**config.mk**
```make
export PLATFORM = ihp-sg13g2
export DESIGN_NAME = load_store_unit_flat
export DESIGN_NICKNAME = d
export VERILOG_FILES = /design/src/rtl/load_store_unit_if.sv /design/src/rtl/load_store_unit.sv /design/src/flat_wrapper.sv
export SDC_FILE = /design/constraint.sdc
export NUM_CORES = 1
export LEC_CHECK = 0
export BUFFER_PORTS_ARGS = -buffer_cell sg13g2_buf_2
export CAP_MARGIN = 20
export CORE_MARGIN = 22
export CORE_UTILIZATION = 52
export DETAILED_ROUTE_END_ITERATION = 8
export PLACE_DENSITY_LB_ADDON = 0.15
export RECOVER_POWER = 25
export SETUP_SLACK_MARGIN = 0.15
export SYNTH_ARGS = -nofsm -noshare
export SYNTH_HDL_FRONTEND = slang
export SYNTH_SLANG_ARGS = --single-unit
export TNS_END_PERCENT = 50
```
**constraint.sdc**
```tcl
create_clock -name clk -period 1.52 [get_ports clk]
set_input_delay 0 -clock clk [delete_from_list [all_inputs] [get_ports clk]]
set_output_delay 0 -clock clk [all_outputs]
set_load 0.05 [all_outputs]
```
**src/rtl/load_store_unit_if.sv**
```systemverilog
// Core request/response channel and word-memory port of the load/store unit.
// slave: the LSU side; master: the core plus memory environment.
interface load_store_unit_if;
    logic        req_valid;
    logic        req_ready;
    logic        req_we;
    logic [1:0]  req_size;
    logic        req_signed;
    logic [31:0] req_addr;
    logic [31:0] req_wdata;
    logic        resp_valid;
    logic [31:0] resp_rdata;
    logic        resp_err;
    logic        mem_write_en;
    logic [31:0] mem_addr;
    logic [31:0] mem_write_data;
    logic [31:0] mem_read_data;

    modport slave (
        input  req_valid, req_we, req_size, req_signed, req_addr, req_wdata, mem_read_data,
        output req_ready, resp_valid, resp_rdata, resp_err, mem_write_en, mem_addr, mem_write_data
    );

    modport master (
        output req_valid, req_we, req_size, req_signed, req_addr, req_wdata, mem_read_data,
        input  req_ready, resp_valid, resp_rdata, resp_err, mem_write_en, mem_addr, mem_write_data
    );
endinterface

```
**src/rtl/load_store_unit.sv**
```systemverilog
// Byte-addressed load/store front end for a word-addressed data memory.
// Optional macro LSU_ALIGN_CHECK_EN turns misaligned half/word accesses into errors.
module load_store_unit #(
    parameter int unsigned MEM_WORDS = 1024
) (
    input  logic               clk,
    input  logic               rst,
    load_store_unit_if.slave   bus
);

    localparam int unsigned DATA_W     = 32;
    localparam int unsigned ADDR_W     = 32;
    localparam int unsigned HALF_W     = 16;
    localparam logic [ADDR_W:0] ADDR_LIMIT = (ADDR_W+1)'(MEM_WORDS) << 2;

    localparam logic [1:0] SZ_BYTE = 2'b00;
    localparam logic [1:0] SZ_HALF = 2'b01;
    localparam logic [1:0] SZ_WORD = 2'b10;
    localparam logic [1:0] SZ_RSVD = 2'b11;

    typedef enum logic [1:0] {
        IDLE   = 2'd0,
        ACCESS = 2'd1,
        WRITE  = 2'd2,
        RESP   = 2'd3
    } state_t;

    state_t state_q, state_d;

    // Latched request fields
    logic              we_q;
    logic [1:0]        size_q;
    logic              signed_q;
    logic [1:0]        lane_q;
    logic [HALF_W-1:0] wdata_q;

    // Registered outputs and their next values
    logic              req_ready_q,      req_ready_d;
    logic              resp_valid_q,     resp_valid_d;
    logic              resp_err_q,       resp_err_d;
    logic [DATA_W-1:0] resp_rdata_q,     resp_rdata_d;
    logic              mem_write_en_q,   mem_write_en_d;
    logic [ADDR_W-1:0] mem_addr_q,       mem_addr_d;
    logic [DATA_W-1:0] mem_write_data_q, mem_write_data_d;

    logic              accept_c;
    logic              req_bad_c;
    logic [1:0]        req_lane_c;
    logic [DATA_W-1:0] load_value_c;
    logic [DATA_W-1:0] merge_value_c;

    // Request decode: acceptance, error classification and lane after alignment forcing
    always_comb begin
        accept_c  = bus.req_valid && (state_q == IDLE);
        req_bad_c = (bus.req_size == SZ_RSVD) || ({1'b0, bus.req_addr} >= ADDR_LIMIT);
`ifdef LSU_ALIGN_CHECK_EN
        if ((bus.req_size == SZ_HALF && bus.req_addr[0]) ||
            (bus.req_size == SZ_WORD && bus.req_addr[1:0] != 2'b00)) begin
            req_bad_c = 1'b1;
        end
`endif
        case (bus.req_size)
            SZ_HALF: req_lane_c = {bus.req_addr[1], 1'b0};
            SZ_WORD: req_lane_c = 2'b00;
            default: req_lane_c = bus.req_addr[1:0];
        endcase
    end

    // Lane select and extension of the memory word for loads
    always_comb begin
        logic [7:0]        byte_sel;
        logic [HALF_W-1:0] half_sel;
        byte_sel     = 8'(bus.mem_read_data >> {lane_q, 3'b000});
        half_sel     = lane_q[1] ? bus.mem_read_data[31:16] : bus.mem_read_data[15:0];
        load_value_c = '0;
        case (size_q)
            SZ_BYTE: load_value_c = signed_q ? {{24{byte_sel[7]}}, byte_sel}
                                             : {24'h0, byte_sel};
            SZ_HALF: load_value_c = signed_q ? {{16{half_sel[15]}}, half_sel}
                                             : {16'h0, half_sel};
            SZ_WORD: load_value_c = bus.mem_read_data;
            default: load_value_c = '0;
        endcase
    end

    // Read-modify-write merge: replace the target lane(s) of the current memory word
    always_comb begin
        logic [4:0] shift;
        shift         = {lane_q, 3'b000};
        merge_value_c = bus.mem_read_data;
        if (size_q == SZ_BYTE) begin
            merge_value_c = (bus.mem_read_data & ~(32'h0000_00FF << shift)) |
                            (DATA_W'(wdata_q[7:0]) << shift);
        end else if (lane_q[1]) begin
            merge_value_c = {wdata_q, bus.mem_read_data[15:0]};
        end else begin
            merge_value_c = {bus.mem_read_data[31:16], wdata_q};
        end
    end

    // State register
    always_ff @(posedge clk or negedge rst) begin
        if (!rst) state_q <= IDLE;
        else      state_q <= state_d;
    end

    // Next-state logic
    always_comb begin
        state_d = state_q;
        case (state_q)
            IDLE: begin
                if (accept_c) state_d = req_bad_c ? RESP : ACCESS;
            end
            ACCESS: begin
                state_d = (we_q && size_q != SZ_WORD) ? WRITE : RESP;
            end
            WRITE:   state_d = RESP;
            RESP:    state_d = IDLE;
            default: state_d = IDLE;
        endcase
    end

    // Output logic: next values of the registered outputs, aligned with state_d
    always_comb begin
        req_ready_d      = (state_d == IDLE);
        resp_valid_d     = (state_d == RESP);
        resp_err_d       = 1'b0;
        resp_rdata_d     = '0;
        mem_write_en_d   = 1'b0;
        mem_addr_d       = mem_addr_q;
        mem_write_data_d = mem_write_data_q;
        case (state_q)
            IDLE: begin
                if (accept_c) begin
                    if (req_bad_c) begin
                        resp_err_d = 1'b1;
                    end else begin
                        mem_addr_d = {2'b00, bus.req_addr[ADDR_W-1:2]};
                        if (bus.req_we && bus.req_size == SZ_WORD) begin
                            mem_write_en_d   = 1'b1;
                            mem_write_data_d = bus.req_wdata;
                        end
                    end
                end
            end
            ACCESS: begin
                if (!we_q) begin
                    resp_rdata_d = load_value_c;
                end else if (size_q != SZ_WORD) begin
                    mem_write_en_d   = 1'b1;
                    mem_write_data_d = merge_value_c;
                end
            end
            default: ;
        endcase
    end

    // Output registers and request latch
    always_ff @(posedge clk or negedge rst) begin
        if (!rst) begin
            req_ready_q      <= 1'b1;
            resp_valid_q     <= 1'b0;
            resp_err_q       <= 1'b0;
            resp_rdata_q     <= '0;
            mem_write_en_q   <= 1'b0;
            mem_addr_q       <= '0;
            mem_write_data_q <= '0;
            we_q             <= 1'b0;
            size_q           <= SZ_BYTE;
            signed_q         <= 1'b0;
            lane_q           <= 2'b00;
            wdata_q          <= '0;
        end else begin
            req_ready_q      <= req_ready_d;
            resp_valid_q     <= resp_valid_d;
            resp_err_q       <= resp_err_d;
            resp_rdata_q     <= resp_rdata_d;
            mem_write_en_q   <= mem_write_en_d;
            mem_addr_q       <= mem_addr_d;
            mem_write_data_q <= mem_write_data_d;
            if (accept_c) begin
                we_q     <= bus.req_we;
                size_q   <= bus.req_size;
                signed_q <= bus.req_signed;
                lane_q   <= req_lane_c;
                wdata_q  <= bus.req_wdata[HALF_W-1:0];
            end
        end
    end

    assign bus.req_ready      = req_ready_q;
    assign bus.resp_valid     = resp_valid_q;
    assign bus.resp_err       = resp_err_q;
    assign bus.resp_rdata     = resp_rdata_q;
    assign bus.mem_write_en   = mem_write_en_q;
    assign bus.mem_addr       = mem_addr_q;
    assign bus.mem_write_data = mem_write_data_q;

endmodule

```
**src/flat_wrapper.sv**
```systemverilog
// flat-port wrapper written by rule: the top's interface ports become plain ports
module load_store_unit_flat 
#(
    parameter int unsigned MEM_WORDS = 1024
)
  (clk, rst, bus_req_valid, bus_req_we, bus_req_size, bus_req_signed, bus_req_addr, bus_req_wdata, bus_mem_read_data, bus_req_ready, bus_resp_valid, bus_resp_rdata, bus_resp_err, bus_mem_write_en, bus_mem_addr, bus_mem_write_data);
  load_store_unit_if bus_i ();
  input  logic clk;
  input  logic rst;
  input wire logic [$bits(bus_i.req_valid)-1:0] bus_req_valid;
  input wire logic [$bits(bus_i.req_we)-1:0] bus_req_we;
  input wire logic [$bits(bus_i.req_size)-1:0] bus_req_size;
  input wire logic [$bits(bus_i.req_signed)-1:0] bus_req_signed;
  input wire logic [$bits(bus_i.req_addr)-1:0] bus_req_addr;
  input wire logic [$bits(bus_i.req_wdata)-1:0] bus_req_wdata;
  input wire logic [$bits(bus_i.mem_read_data)-1:0] bus_mem_read_data;
  output wire logic [$bits(bus_i.req_ready)-1:0] bus_req_ready;
  output wire logic [$bits(bus_i.resp_valid)-1:0] bus_resp_valid;
  output wire logic [$bits(bus_i.resp_rdata)-1:0] bus_resp_rdata;
  output wire logic [$bits(bus_i.resp_err)-1:0] bus_resp_err;
  output wire logic [$bits(bus_i.mem_write_en)-1:0] bus_mem_write_en;
  output wire logic [$bits(bus_i.mem_addr)-1:0] bus_mem_addr;
  output wire logic [$bits(bus_i.mem_write_data)-1:0] bus_mem_write_data;
  assign bus_i.req_valid = bus_req_valid;
  assign bus_i.req_we = bus_req_we;
  assign bus_i.req_size = bus_req_size;
  assign bus_i.req_signed = bus_req_signed;
  assign bus_i.req_addr = bus_req_addr;
  assign bus_i.req_wdata = bus_req_wdata;
  assign bus_i.mem_read_data = bus_mem_read_data;
  assign bus_req_ready = bus_i.req_ready;
  assign bus_resp_valid = bus_i.resp_valid;
  assign bus_resp_rdata = bus_i.resp_rdata;
  assign bus_resp_err = bus_i.resp_err;
  assign bus_mem_write_en = bus_i.mem_write_en;
  assign bus_mem_addr = bus_i.mem_addr;
  assign bus_mem_write_data = bus_i.mem_write_data;
  load_store_unit #(.MEM_WORDS(MEM_WORDS)) u_core (.clk(clk), .rst(rst), .bus(bus_i));
endmodule
```
==> impl_metrics.env <==
export IMPL_grt_overflow_total=0
export IMPL_drv_fanout=1
export IMPL_combPwrFrac_pct=31.3
export IMPL_ys_flop_type="dfrbpq_1"
export IMPL_setup_tns_final_ns=0
export IMPL_synth_avg_cell_area_um2=20.7
export IMPL_drt_wl_total_mm=29.1
export IMPL_worst_ep_arrival_time_ns=1.57
export IMPL_synthMuxAreaShare_pct=20.1
export IMPL_finalPower_w=0.0152
export IMPL_dr_total_vias=5402
export IMPL_cts_max_level=5
export IMPL_cap_viol_max_count=0
export IMPL_antenna_cells=0
export IMPL_core_um2=20800
export IMPL_wire_per_inst_um=31.9
export IMPL_taps=0
export IMPL_violations="fanout limit"
export IMPL_grt_pass1_wl_mm=42.9
export IMPL_worstPathCellList="nor2_2 > buf_1 > buf_1 > buf_1 > a221oi_1 > a21o_1 > mux2_2"
export IMPL_p_seq_share_pct=40.2
export IMPL_gr_usage_all_layers_pct=10.8
export IMPL_grt_start_max_net_pins=17
export IMPL_numPortBuffers=200
export IMPL_synth_xor_area_share_pct=0
export IMPL_root_buffer="buf_8"
export IMPL_clk_latency_ns=0.36
export IMPL_switchingPower_w=0.00439
export IMPL_hold_class="input port to flip-flop"
export IMPL_fp_dieH_um=189
export IMPL_fmax_mhz=756
export IMPL_synthSimpleGateAreaFrac_pct=9.95
export IMPL_p_leak_nw=467
export IMPL_fp_dieW_um=189
export IMPL_area_growth_pct=45.7
export IMPL_status="finished, violations left"
export IMPL_clkPwrFrac_pct=28.6
export IMPL_intPower_w=0.0108
export IMPL_setup_slack_ns=0.197
export IMPL_fin_worst_skew_ns=0.00713
export IMPL_synth_seq_area_share_pct=54.9
export IMPL_start_util_pct=52.4
export IMPL_synth_area_um2=10900
export IMPL_cts_tree="done"
export IMPL_irDropWorstVdd_uv=9170
export IMPL_worstPathRequired_ns=1.77
export IMPL_clock_path_buffers=3
export IMPL_tightest_slew_ns=0.379
export IMPL_drv_slew=0
export IMPL_clk_pin_slew_ns=0.03
export IMPL_powerDensity_nw_per_um2=959
export IMPL_num_rows=38
export IMPL_synth_compound_area_share_pct=10.1
export IMPL_startpoint_type="flip-flop"
export IMPL_gp_congestion=0.598
export IMPL_grt_pass1_vias=5628
export IMPL_swShare_pct=28.9
export IMPL_nets=1012
export IMPL_synth_cell_types=29
export IMPL_synth_warnings=1
export IMPL_drtIter0Drc=306
export IMPL_clock_sinks=122
export IMPL_hold_viol=0
export IMPL_final_layout_size_suffix_gt1_share_pct=26.3
export IMPL_fin_crit_sh_pct=87.1
export IMPL_setup_violations=0
export IMPL_period_minus_slack_ns=1.32
export IMPL_synthCells=525
export IMPL_antenna_found_initial=0
export IMPL_cp_slowest_stage_delay_ns=0.21
export IMPL_ys_seq_elements=122
export IMPL_drc_errors=0
export IMPL_cts_buffers=49
export IMPL_dp_hpwl_mm=21.9
export IMPL_post_route_util_pct=76.4
export IMPL_critPathSlowestCell="dfrbpq_1"
export IMPL_crit_top_cell="buf_1"
export IMPL_synth_comb_area_leader="multiplexers"
export IMPL_critPathCaptureType="flip-flop"
export IMPL_firstDrtPassIters=4
export IMPL_ant_nets=0
export IMPL_io_pins=203
export IMPL_vias_per_cell=5.92
export IMPL_path_max_fanout=8
export IMPL_rsz0062_at_grt="false"
export IMPL_crit_type="flip-flop to flip-flop"
export IMPL_dp_slack_ns=0.0188
export IMPL_die_area_um2=35600
export IMPL_slew_headroom_pct=84.9
final cells by class:
cell class / instances / area, µm²
Fill cell: 797 / 4900
Clock buffer: 49 / 1500
Timing Repair Buffer: 380 / 3910
Clock inverter: 6 / 32.7
Sequential cell: 122 / 5980
Tie cell: 2 / 14.5
Inverter: 5 / 27.2
Multi-Input combinational cell: 349 / 4390
power groups by stage:
stage	logic [W]	registers (W)	clock network [W]
finish	0.00475	0.00611	0.00434
global route	0.00505	0.00620	0.00453
CTS	0.00470	0.00612	0.00437
detailed placement	0.00451	0.00614	0
global placement	0.00444	0.00611	0
floorplan	0.00256	0.00692	0
critical path, delay by kind of cell (launching register included):
kind            cells  cell delay (ns)
compound gates      2             0.24
mux                 1             0.13
flops               1             0.21
simple gates        1             0.13
buf+inv             3             0.50
synthesized netlist by cell type, types with 3 or more instances:
| library cell | n | share of area (%) |
|---|---|---|
| o21ai_1 | 22 | 1.8 |
| a21o_1 | 9 | 1.1 |
| inv_1 | 5 | 0.25 |
| a22oi_1 | 17 | 1.7 |
| buf_2 | 13 | 1.1 |
| buf_16 | 3 | 1.3 |
| nand2_1 | 45 | 3.0 |
| nor4_2 | 5 | 1.0 |
| or2_1 | 3 | 0.25 |
| nor2_1 | 19 | 1.3 |
| mux2_1 | 117 | 20 |
| a21oi_1 | 53 | 4.4 |
| buf_1 | 30 | 2.0 |
| mux2_2 | 3 | 0.55 |
| dfrbpq_1 | 122 | 55 |
| and3_1 | 8 | 0.93 |
| nor2b_1 | 26 | 2.2 |
| nand2b_1 | 4 | 0.33 |
| a221oi_1 | 8 | 1.1 |
routing by layer:
metal / global-route usage, % / wire [µm]
Metal4: 0.101 / 960
Metal3: 16.4 / 12300
Metal2: 28.0 / 15900
Metal5: 0 / 0
cell families (layout without fill, tap and decap cells):
logic type,Yosys count,after routing
and+or+nand+nor,120,120
other,1,2
buffers and inverters,53,440
muxes,120,120
DFF,122,122
AOI/OAI and AO/OA,109,109
layout by cell type (no fill, tap or decap), types with 3 or more instances in the layout:
| cell type | Yosys | layout |
|---|---|---|
| mux2_1 | 117 | 117 |
| mux2_2 | 3 | 3 |
| o21ai_1 | 22 | 22 |
| nand2b_1 | 4 | 4 |
| nand2_1 | 45 | 43 |
| buf_2 | 13 | 171 |
| buf_16 | 3 | 16 |
| nor4_2 | 5 | 6 |
| a221oi_1 | 8 | 8 |
| buf_4 | 1 | 4 |
| a21oi_1 | 53 | 53 |
| nor2_1 | 19 | 17 |
| or2_1 | 3 | 3 |
| nor2b_1 | 26 | 25 |
| dfrbpq_1 | 122 | 122 |
| and3_1 | 8 | 8 |
| a21o_1 | 9 | 9 |
| buf_8 | 1 | 34 |
| inv_1 | 5 | 11 |
| a22oi_1 | 17 | 17 |
| dlygate4sd3_1 | 0 | 88 |
| buf_1 | 30 | 116 |
flip-flops by register name, summed over array words and instances (netlist names):
signal and flops:
u_core.signed_q 1, u_core.bus.mem_write_data 32, u_core.bus.req_ready 1, u_core.bus.mem_addr 30
u_core.lane_q 2, u_core.bus.resp_err 1, u_core.size_q 2, u_core.we_q 1
u_core.wdata_q 16, u_core.bus.resp_rdata 32, u_core.bus.resp_valid 1, u_core.state_q 2
u_core.bus.mem_write_en 1
through the flow:
step | instance area, µm² | hold WS [ns] | cells
after CTS | 15800 | 0.0608 | 901
final | 15900 | 0.0431 | 913
after global routing | 15900 | 0.0499 | 913
after detailed placement | 12800 | 0.190 | 757
after floorplan | 10900 | 0.0970 | 526
after global placement | 12800 | 0.187 | 757
final timing paths:
check | end | cells past startpoint | start | slack (ns)
setup / recovery | u_core.bus.mem_write_data[30]$_DFFE_PN0P_ | 7 | u_core.size_q[1]$_DFFE_PN0P_ | 0.20
hold / removal | u_core.state_q[1]$_DFF_PN0_ | 6 | bus_req_addr[23] | 0.04
setup reg to reg | u_core.bus.mem_write_data[30]$_DFFE_PN0P_ | 7 | u_core.size_q[1]$_DFFE_PN0P_ | 0.20
hold reg to reg | u_core.bus.mem_addr[28]$_DFFE_PN0P_ | 1 | u_core.bus.mem_addr[28]$_DFFE_PN0P_ | 0.27
max in group asynchronous | u_core.wdata_q[9]$_DFFE_PN0P_ | 4 | rst | 0.53
min in group asynchronous | u_core.lane_q[0]$_DFFE_PN0P_ | 2 | rst | 0.41
repair_timing:
| item | CTS | global route |
|---|---|---|
| setup buffers | 1 | 12 |
| hold endpoints to repair | 102 | 0 |
| setup endpoints to repair | 29 | 74 |
| hold buffers | 88 | 0 |
| pin swaps | 1 | 1 |
| gates resized for setup | 1 | 10 |
No activity file was read; power rests on OpenSTA's default activity.
